File: config.mk
export PLATFORM = ihp-sg13g2
export DESIGN_NAME = fir_stream
export DESIGN_NICKNAME = d
export VERILOG_FILES = /design/src/rtl/fir_stream.sv
export SDC_FILE = /design/constraint.sdc
export NUM_CORES = 1
export LEC_CHECK = 0
export BUFFER_PORTS_ARGS = -buffer_cell sg13g2_buf_2
export CAP_MARGIN = 20
export CORE_UTILIZATION = 52
export CTS_BUF_LIST = sg13g2_buf_8
export DETAILED_ROUTE_END_ITERATION = 7
export GPL_ROUTABILITY_DRIVEN = 0
export PLACE_DENSITY = 0.68
export SLEW_MARGIN = 5
export SYNTH_ARGS = -nofsm -noshare
export SYNTH_HDL_FRONTEND = slang
export SYNTH_SLANG_ARGS = --single-unit
export TNS_END_PERCENT = 5
File: constraint.sdc
create_clock -name clk -period 4.3 [get_ports clk]
set_input_delay 0 -clock clk [delete_from_list [all_inputs] [get_ports clk]]
set_output_delay 0 -clock clk [all_outputs]
set_load 0.01 [all_outputs]
File: src/rtl/fir_stream.sv
// Streaming FIR filter with a serially reloadable coefficient bank, a valid/ready
// input handshake, a registered output and a saturating output stage.
module fir_stream #(
    parameter int TAPS   = 4,
    parameter int DATA_W = 8,
    parameter int COEF_W = 8,
    parameter int OUT_W  = 18,
    parameter int SHIFT  = 0
) (
    input  logic                     clk,
    input  logic                     rst,
    input  logic signed [DATA_W-1:0] in_data,
    input  logic                     in_valid,
    output logic                     in_ready,
    input  logic                     flush,
    input  logic                     coef_start,
    input  logic signed [COEF_W-1:0] coef_data,
    input  logic                     coef_valid,
    output logic                     coef_busy,
    output logic signed [OUT_W-1:0]  out_data,
    output logic                     out_valid
);

    localparam int ACC_W  = DATA_W + COEF_W + $clog2(TAPS);
    localparam int PROD_W = DATA_W + COEF_W;
    localparam int CNT_W  = $clog2(TAPS);

    typedef enum logic {IDLE, LOAD} state_t;

    state_t                    state, state_nx;
    logic [CNT_W-1:0]          cnt;
    logic signed [DATA_W-1:0]  s [TAPS-1];
    logic signed [COEF_W-1:0]  c [TAPS];
    logic signed [PROD_W-1:0]  prod [TAPS];
    logic signed [ACC_W-1:0]   acc;
    logic signed [ACC_W-1:0]   shifted;
    logic signed [OUT_W-1:0]   sat;
    logic                      accept;

    // Samples are only taken while the coefficient bank is stable and no flush is pending.
    assign in_ready  = (state == IDLE) && !flush;
    assign accept    = in_valid && in_ready;
    assign coef_busy = (state == LOAD);

    // Loader next-state: start on coef_start, finish after the beat landing in the last tap.
    always_comb begin
        // NOTE: every combinational output gets a default first, so no path leaves it unassigned and no latch is inferred.
        state_nx = state;
        case (state)
            IDLE:    if (coef_start) state_nx = LOAD;
            LOAD:    if (coef_valid && cnt == CNT_W'(TAPS - 1)) state_nx = IDLE;
            default: state_nx = IDLE;
        endcase
    end

    // Loader state register and beat counter; the counter is held at zero while idle.
    always_ff @(posedge clk) begin
        // NOTE: non-blocking assignments make every register sample pre-edge values, independent of statement order.
        if (rst) begin
            state <= IDLE;
            cnt   <= '0;
        end else begin
            state <= state_nx;
            if (state == IDLE)
                cnt <= '0;
            else if (coef_valid)
                cnt <= cnt + 1'b1;
        end
    end

    // Coefficient bank: one beat per coef_valid while loading.
    always_ff @(posedge clk) begin
        // NOTE: this bank is cleared explicitly because a reset mid-load must leave all taps at zero, not at stale values.
        if (rst) begin
            for (int k = 0; k < TAPS; k++) c[k] <= '0;
        end else if (state == LOAD && coef_valid) begin
            c[cnt] <= coef_data;
        end
    end

    // Delay line: cleared by reset or flush, shifted on every accepted sample.
    always_ff @(posedge clk) begin
        if (rst || flush) begin
            for (int k = 0; k < TAPS - 1; k++) s[k] <= '0;
        end else if (accept) begin
            s[0] <= in_data;
            for (int k = 1; k < TAPS - 1; k++) s[k] <= s[k-1];
        end
    end

    // Full-precision multiply-accumulate over the current sample and the delay line.
    always_comb begin
        prod[0] = c[0] * in_data;
        for (int k = 1; k < TAPS; k++) prod[k] = c[k] * s[k-1];
        acc = '0;
        for (int k = 0; k < TAPS; k++) acc = acc + ACC_W'(prod[k]);
    end

    // Arithmetic shift rounds toward minus infinity.
    assign shifted = acc >>> SHIFT;

    generate
        if (OUT_W < ACC_W) begin : g_clamp
            logic any_ones, all_ones;
            assign any_ones = |shifted[ACC_W-2:OUT_W-1];
            assign all_ones = &shifted[ACC_W-2:OUT_W-1];
            // Clamp when the bits above the output sign are not all copies of the accumulator sign.
            always_comb begin
                if (!shifted[ACC_W-1] && any_ones)
                    sat = {1'b0, {(OUT_W-1){1'b1}}};
                else if (shifted[ACC_W-1] && !all_ones)
                    sat = {1'b1, {(OUT_W-1){1'b0}}};
                else
                    sat = shifted[OUT_W-1:0];
            end
        end else begin : g_extend
            assign sat = OUT_W'(shifted);
        end
    endgenerate

    // Output register: data updates only on accept, valid pulses for exactly that cycle.
    always_ff @(posedge clk) begin
        if (rst) begin
            out_data  <= '0;
            out_valid <= 1'b0;
        end else begin
            out_valid <= accept;
            if (accept) out_data <= sat;
        end
    end

endmodule

# After elaboration in Yosys (flattened, before gate mapping)
# Memory sizes are Yosys's and may differ from the RTL's.
# Cells that the tools add are included.
# classes
n_addsub	4
n_mul	4
eq_ne	1
mux	19
n_bitwise	4
n_reduce_logical	8
# ops
cell	n
$mul A8 B8 Y16	4
$mux W8	4
$add A17 B16 Y18	1
$add A18 B16 Y18	1
$add A16 B16 Y17	1
$mux W1	13
$reduce_or A8 Y1	1
$logic_and A1 B1 Y1	4
$or A1 B1 Y1	3
$add A2 B1 Y2 const B	1
$eq A2 B2 Y1 const B	1
$mux W2	1
$pmux W1 S2	1
$reduce_or A2 Y1	1
$logic_not A1 Y1	1
$logic_or A1 B1 Y1	1
$not A1 Y1	1
# totals
reg_bits	22
mem_bits_rw	56
input_bits	22
output_inout_bits	21
elab_cells	46
mem_count	2
# mem_list
name	words	word_bits	read_ports	rd_clocked_by_memory_dff	wr	line	text
c	4	8	4	0	4	33	logic signed [COEF_W-1:0] c [TAPS];
s	3	8	3	0	3	32	logic signed [DATA_W-1:0] s [TAPS-1];

# Longest topological paths before layout
# Gate-level depths: netlist (run 1).
# logic_depth
ltp_word	7
depth_mapped	29
depth_no_buf	22

# Worst setup path after synthesis (run 1)
# Ideal clock, no wire load.
# synth_path
path_kind	reg-to-reg
start	mem s[2][0], in the netlist s[0][16]
end	reg out_data[16]
setup_ps	124
arrival_time_ps	3359
path_slack_ps	817
stages_incl_launch_ff	26
n_path_buf	3
synth_period_minus_slack_ps	3483
cell_sequence	dfrbpq_1 buf_4 nand2_1 buf_2 xnor2_1 xnor2_1 xnor2_1 xnor2_1 xnor2_1 xor2_1 xnor2_1 xnor2_1 xor2_1 mux2_1 a21oi_1 o21ai_1 a22oi_1 nand2b_2 a21oi_1 a21oi_2 a221oi_1 buf_2 a221oi_1 nor4_2 xnor2_1 o21ai_1
# synth_rtl
element	line	text
from (decl)	32	
to (signal assigned)	128	if (accept) out_data <= sat;
to (decl)	20	output logic signed [OUT_W-1:0] out_data,

==> results of run 1 <==
[metal layers]
layer,up-vias,global-route usage,share of wire
Metal5,-,0,0.0018
Metal4,22,0.009901,0.079
Metal3,881,0.1738,0.41
Metal2,9684,0.2976,0.51
Metal1,10680,-,-
[logic make-up after synthesis]
group                     after synthesis  synth area share
other                                   1         0.0002071
DFF                                    78            0.1090
buffers and inverters                 415            0.1137
and+or+nand+nor                      1231            0.2996
muxes                                  27           0.01398
xor gates and xnor gates              593            0.2456
AOI/OAI and AO/OA                     751            0.2178
[cells in the final DEF (no fill, tap or decap), types with 52 or more instances in the layout]
| cell type | synthesis | layout |
|---|---|---|
| nand3_1 | 94 | 94 |
| a21oi_1 | 188 | 180 |
| nand2b_1 | 100 | 97 |
| xnor2_1 | 451 | 451 |
| or2_1 | 60 | 60 |
| buf_1 | 133 | 273 |
| dfrbpq_1 | 78 | 64 |
| nand2_1 | 448 | 444 |
| o21ai_1 | 303 | 303 |
| a22oi_1 | 114 | 114 |
| nand4_1 | 54 | 54 |
| buf_2 | 75 | 110 |
| tiehi | 1 | 78 |
| xor2_1 | 142 | 142 |
| and2_1 | 82 | 80 |
| nor3_1 | 53 | 52 |
| inv_1 | 111 | 113 |
| nor2_1 | 189 | 188 |
| a21o_1 | 98 | 98 |
[stage by stage]
step | TNS, ns | util | hold slack (ns)
6_report | 0 | 0.5416 | 0.03994
5_1_grt | -0.1859 | 0.5416 | 0.02435
4_1_cts | 0 | 0.5251 | 0.005915
3_5_place_dp | 0 | 0.5169 | 0.2022
3_3_place_gp | 0 | 0.5169 | 0.1894
2_1_floorplan | 0 | - | 0.04732
[report_power, final]
group	total (mW)	internal (mW)	switching (mW)
Combinational	0.730	0.298	0.431
Clock	0.517	0.289	0.226
Sequential	1.03	1.01	0.0164
[how the worst max path moves through the flow]
stage | start | end | cells past startpoint
detailed placement | c[3][2]$_DFFE_PP_ | out_data[16]$_SDFFE_PP0P_ | 25
global placement | c[2][1]$_SDFFCE_PN0P_ | out_data[16]$_SDFFE_PP0P_ | 23
finish | c[3][2]$_DFFE_PP_ | out_data[16]$_SDFFE_PP0P_ | 26
global route | c[2][2]$_SDFFCE_PN0P_ | out_data[16]$_SDFFE_PP0P_ | 28
floorplan | s[0][16]$_SDFFCE_PN0P_ | out_data[16]$_SDFFE_PP0P_ | 25
CTS | c[3][2]$_DFFE_PP_ | out_data[16]$_SDFFE_PP0P_ | 25
[area by class of cell]
| type | instances | area (sq um) |
|---|---|---|
| Clock buffer | 17 | 401.0 |
| Clock inverter | 2 | 10.89 |
| Fill cell | 4099 | 30540 |
| Inverter | 113 | 618.7 |
| Multi-Input combinational cell | 2602 | 27330 |
| Sequential cell | 78 | 3847 |
| Tie cell | 78 | 566.1 |
| Timing Repair Buffer | 401 | 3304 |
[what timing repair did]
action | in CTS | in global routing
gates resized for setup | 0 | 57
setup buffers | 0 | 112
endpoints found under the setup margin | 0 | 7
hold endpoints to repair | 11 | 4
hold buffers | 8 | 2
[worst min-delay path, stage by stage]
cell	delay, ns
buf_2	0.11
nand2b_1	0.10
nor2_1	0.04
[sequential cells by signal, indices dropped and copies added, names as in the netlist]
register and cells:
c 32, s 24, out_valid 1, cnt 2
out_data 18, coef_busy 1
==> summary.txt, run 1 <==
Timing
  • Final setup viols: 0
  • Period minus WS final: 4.078 ns
  • Final hold vios: 0
  • Max-fanout violation count: 1
  • Actual slew at the worst max-slew pin: 0.6901 ns
  • Final worst path period share: 0.9484
  • Slew Viols, Final: 0
  • Slew headroom: 0.7248
  • PnR worst setup slack: approximately 0.22 ns
  • Clock skew: 0.01146 ns
  • F_max: 0.2452 GHz

Global route
  • Initial antenna violation count: 0
  • Vias in the first global route: 19.14k
  • First-pass GRT wire length: 122,700 um
  • Largest net degree at the start of global routing: 17
  • GRT Util Overall: 0.1171
  • Grt ovf: 0

Clock tree
  • CTS tree: done
  • Worst-skew pair later-pin latency: 0.25 ns
  • Clk sink count: 78
  • Total CTS buffers: 17
  • CTS root buf: buf_8
  • H-tree depth: 4
  • Clk buf depth: 2
  • Worst-path clk slew: 0.03 ns

Setup path
  • CP delay by family, top: XOR/XNOR gates
  • WS Path Type: reg -> reg
  • Worst EP required: 4.42 ns
  • Crit end category: register
  • Max incr delay on CP: 0.23 ns
  • Most used cell, CP: xnor2_1
  • R2R depth: 26
  • CP Max Fanout: 8
  • Buf+Inv Stages, Crit Path: 4
  • Worst Path Arrival: about 4.2 ns
  • Slowest CP cell: dfrbpq_2
  • Reg2Reg Setup Slack: 0.22 ns
  • Critical R2R Capture: out_data[16]$_SDFFE_PP0P_
  • R2r startpoint: c[3][2]$_DFFE_PP_
  • Worst Setup Start Kind: register

Drt
  • DRT Pass-1 Iters: 6
  • DR WL/cell: 24.44 um
  • Metal4 routed WL: 6357 um
  • Metal3 wire len: approximately 33,000 um
  • Final ANT Viol Nets: 0
  • Via count: 21.27k
  • Length of routed wiring on Metal2: 41,200 um
  • Starting DRT DRC Count: 1,863
  • Drt via density: about 6.5
  • Post-Route WL: 80,450 um
  • DRC: 0

Yosys
  • Distinct cells, synth: 39
  • Warnings from Yosys: 1
  • Ys flop type: dfrbpq_1
  • Top post-synthesis cells by area: xnor2_1 19%, dfrbpq_1 11%, nand2_1 9.3%, o21ai_1 7.8%, xor2_1 5.9%
  • Sequential share of the synthesized area: 0.1090
  • Flip-flop and latch count after synthesis: 78
  • Syn avg cell area: 11.32 sq um
  • Area leader, netlist: xnor2_1
  • Top-count cell post-synth: xnor2_1
  • Syn Inst Count: slightly above 3k
  • Top cell type's share of synthesized area: 0.1868
  • Synth Cell Area: 35,050 sq um
  • Post-synth top cells: 451 x xnor2_1, 448 x nand2_1, 303 x o21ai_1, 189 x nor2_1, 188 x a21oi_1

Power and ir drop
  • Max IR drop VDD: 0.003561 V
  • LEAKAGE: 2027 nW
  • Power per Cell Area: approximately 63 nW/um^2
  • Total power: about 2.3 mW

Die
  • DIE WIDTH: just under 300 um
  • Core area: 66,620 sq um
  • Die height: around 300 um
  • Row count: 68
  • Die ar.: 86,790 sq um
  • Initial core utilization: 0.5260
  • IO Pins: 43
  • N_taps: 0

Cells and area
  • NumNets Final: 3,313
  • Final instance area: around 36,000 sq um
  • P&R area growth vs syn: 2.956%
  • Post-route non-filler standard cell count: ~3.3k
  • Ant. Diodes: 0
  • Share of cells above drive strength 1: 0.05895

Placed design
  • Dpl ws: 0.1126 ns
  • Area after DPL: ~34,000 sq um
  • Dpl cells: 3,150
  • I/O Buffers: between 40 and 50
  • Final HPWL DP: 66,740 um

Min path
  • Worst Hold Launch: rst
  • Hold WC Path Type: in -> reg
  • Hold EP: cnt[0]$_SDFFE_PP0P_
  • Hold depth: 3

Run status
  • Violated checks: fanout limit
  • Run status: finished with violations

Job
  • Maxcap violations: 0
No activity file was read; power rests on OpenSTA's default activity.
==> run 2: changes to the inputs <==
- BUFFER_PORTS_ARGS: -buffer_cell sg13g2_buf_2 -> unset
- DONT_BUFFER_PORTS: unset -> 1
==> run 2 against run 1 <==
The flow still finishes with violations (fanout limit). Wire length down 0.90%. Flip-flop and latch count did not move. Critical path type unchanged. Via count is 1.0% lower. Worst hold slack worse by 0.022 ns. Sequential power hardly changed. Die area unchanged. Sequential share of layout area grew 0.11 points. Count of clock-buffer cells in the layout unchanged. Largest cell class unchanged. Maximum frequency is 0.21% higher. First-iteration DRC count fell by 20%. Register-to-register slack is essentially flat. Highest routed layer unchanged. Power decreased by 0.64%.
==> summary.txt, run 2 (same netlist as run 1, synthesis figures left out) <==
Clock tree
  • Clk buf depth: 2
  • Clk sink count: 78
  • CTS root buf: buf_8
  • H-tree depth: 4
  • Worst-skew pair later-pin latency: 0.24 ns
  • Total CTS buffers: 17
  • CTS tree: done
  • Worst-path clk slew: around 0.030 ns

Power and ir drop
  • Sw Share: 0.2929
  • Clock Power Share: 0.231
  • Internal power: 1.597 mW
  • Max IR drop VDD: 0.01003 V
  • Power per Cell Area: 63.52 nW/um^2
  • Sw power: 0.6621 mW
  • Comb pwr share: 0.312
  • Sequential fraction of design power: 0.456
  • LEAKAGE: 2067 nW

Global route
  • Vias in the first global route: 18.95k
  • Largest net degree at the start of global routing: 22
  • GRT Util Overall: 0.1167
  • Initial antenna violation count: 0
  • Grt ovf: 0
  • First-pass GRT wire length: about 120,000 um

Die
  • Core area: around 67,000 sq um
  • Die height: 294.6 um
  • DIE WIDTH: 294.6 um
  • Die ar.: 86,790 sq um
  • Row count: 68
  • Initial core utilization: 0.5260
  • IO Pins: 43
  • N_taps: 0

Setup path
  • Crit-path cells: buf_2 > xor2_1 > xor2_1 > and2_2 > nand2_1 > a221oi_1 > xor2_1 > xnor2_1 > xor2_1 > xor2_1 > xnor2_1 > nand3_1 > a21o_1 > and3_1 > o21ai_1 > a21oi_1 > a221oi_1 > xnor2_1 > nand2_1 > a221oi_1 > nor4_2 > xnor2_1 > o21ai_1
  • Worst Setup Start Kind: register
  • Slowest CP cell: dfrbpq_1
  • Crit end category: register
  • Most used cell, CP: xor2_1
  • Worst EP required: 4.41 ns
  • CP Max Fanout: 7
  • Worst Path Arrival: 4.18 ns
  • CP delay by family, top: XOR/XNOR gates
  • Max incr delay on CP: 0.27 ns
  • Buf+Inv Stages, Crit Path: 1
  • WS Path Type: reg -> reg

Drt
  • Starting DRT DRC Count: between 1k and 1.5k
  • Final ANT Viol Nets: 0
  • DRT Pass-1 Iters: 5
  • Via count: 21.06k
  • Drt via density: 6.533
  • Post-Route WL: 79,720 um
  • DR WL/cell: between 20 and 25 um
  • DRC: 0

Timing
  • Max-fanout violation count: 1
  • RSZ-0062 raised after global routing: yes
  • Slew Viols, Final: 0
  • Clock skew: 0.007092 ns
  • Slew headroom: 0.7985
  • Final setup viols: 0
  • Hold slack: 0.01769 ns
  • Period minus WS final: 4.069 ns
  • Final worst path period share: 0.9464
  • Actual slew at the worst max-slew pin: 0.5052 ns
  • F_max: between 0.2 and 0.25 GHz
  • Final hold vios: 0

Cells and area
  • Fillers: 4,060
  • Most frequent cells in the layout: 451 x xnor2_1, 445 x nand2_1, 303 x o21ai_1, 244 x buf_1, 189 x nor2_1
  • Most common cell after layout, fill and taps aside: xnor2_1
  • Final core utilization: 0.5342
  • Largest reg by FF count: c
  • FF/Latch Area: 3832 sq um
  • Share of cells above drive strength 1: 0.03754
  • P&R area growth vs syn: 1.564%
  • Largest regs: c: 32 flops, s: 24 flops, out_data: 18 flops
  • Multi-input logic area: 27,300 sq um
  • Max reg flops: 32
  • NumNets Final: 3,245
  • Ant. Diodes: 0

Job
  • Maxcap violations: 0

Run status
  • Run status: finished with violations
  • Violated checks: fanout limit

Placed design
  • Final HPWL DP: 65,180 um
  • I/O Buffers: 0

Min path
  • Hold WC Path Type: in -> reg
[run 2: cell count changes in the layout (fill, tap and decap cells not counted), sizes merged]
cell,delta
buf,-85
dlygate4sd3,+17
[run 2: metrics by stage]
step	worst slack (ns)	setup TNS, ns	power, mW	instance area (sq um)	cells
after CTS	0.005064	0	2.229	34850	3145
final	0.2306	0	2.261	35590	3223
after global placement	0.1270	0	1.660	34000	3099
after global routing	-0.02907	-0.05627	2.367	35590	3223
after floorplan	0.8173	0	1.588	35600	3173
after detailed placement	0.01358	0	1.680	34000	3099
[run 2: routing by layer]
| metal | track usage | wire length, um |
|---|---|---|
| Metal2 | 0.2990 | 41020 |
| Metal3 | 0.1739 | 32630 |
| Metal5 | 0 | 26 |
| Metal4 | 0.006404 | 6046 |
[run 2: cell type report]
class                           instances  share of cell area
Clock buffer                           17             0.01127
Timing Repair Buffer                  333             0.08049
Sequential cell                        78              0.1077
Tie cell                               78             0.01590
Inverter                              113             0.01738
Clock inverter                          2           0.0003059
Multi-Input combinational cell       2602              0.7670
[run 2: path summary, 6_finish.rpt]
kind,end,cells past startpoint,start,slack [ns]
max reg2reg,out_data[16]$_SDFFE_PP0P_,23,s[0][17]$_SDFFCE_PN0P_,0.23
min reg2reg,c[3][6]$_DFFE_PP_,2,c[3][6]$_DFFE_PP_,0.32
max,out_data[16]$_SDFFE_PP0P_,23,s[0][17]$_SDFFCE_PN0P_,0.23
min,c[2][0]$_SDFFCE_PN0P_,4,coef_valid,0.02
[run 2: worst register-to-register path, stage by stage (launching register included)]
cell	delay [ns]
dfrbpq_1	0.27
buf_2	0.17
xor2_1	0.18
xor2_1	0.18
and2_2	0.19
nand2_1	0.09
a221oi_1	0.24
xor2_1	0.18
xnor2_1	0.19
xor2_1	0.21
xor2_1	0.16
xnor2_1	0.16
nand3_1	0.14
a21o_1	0.16
and3_1	0.10
o21ai_1	0.19
a21oi_1	0.11
a221oi_1	0.20
xnor2_1	0.23
nand2_1	0.10
a221oi_1	0.21
nor4_2	0.09
xnor2_1	0.11
o21ai_1	0.08
[run 2: timing repair]
item / in CTS / in global routing
gates resized for setup: 0 / 40
hold buffers: 27 / 0
setup buffers: 0 / 74
hold endpoints to repair: 43 / 0
endpoints found under the setup margin: 0 / 8
[run 2: power groups by stage]
stage          combinational, mW  sequential (mW)  clock, mW
6_report                   0.706             1.03      0.523
5_1_grt                    0.775             1.03      0.558
4_1_cts                    0.668             1.03      0.529
3_5_place_dp               0.638             1.04          0
3_3_place_gp               0.619             1.04          0
2_1_floorplan              0.559             1.03          0
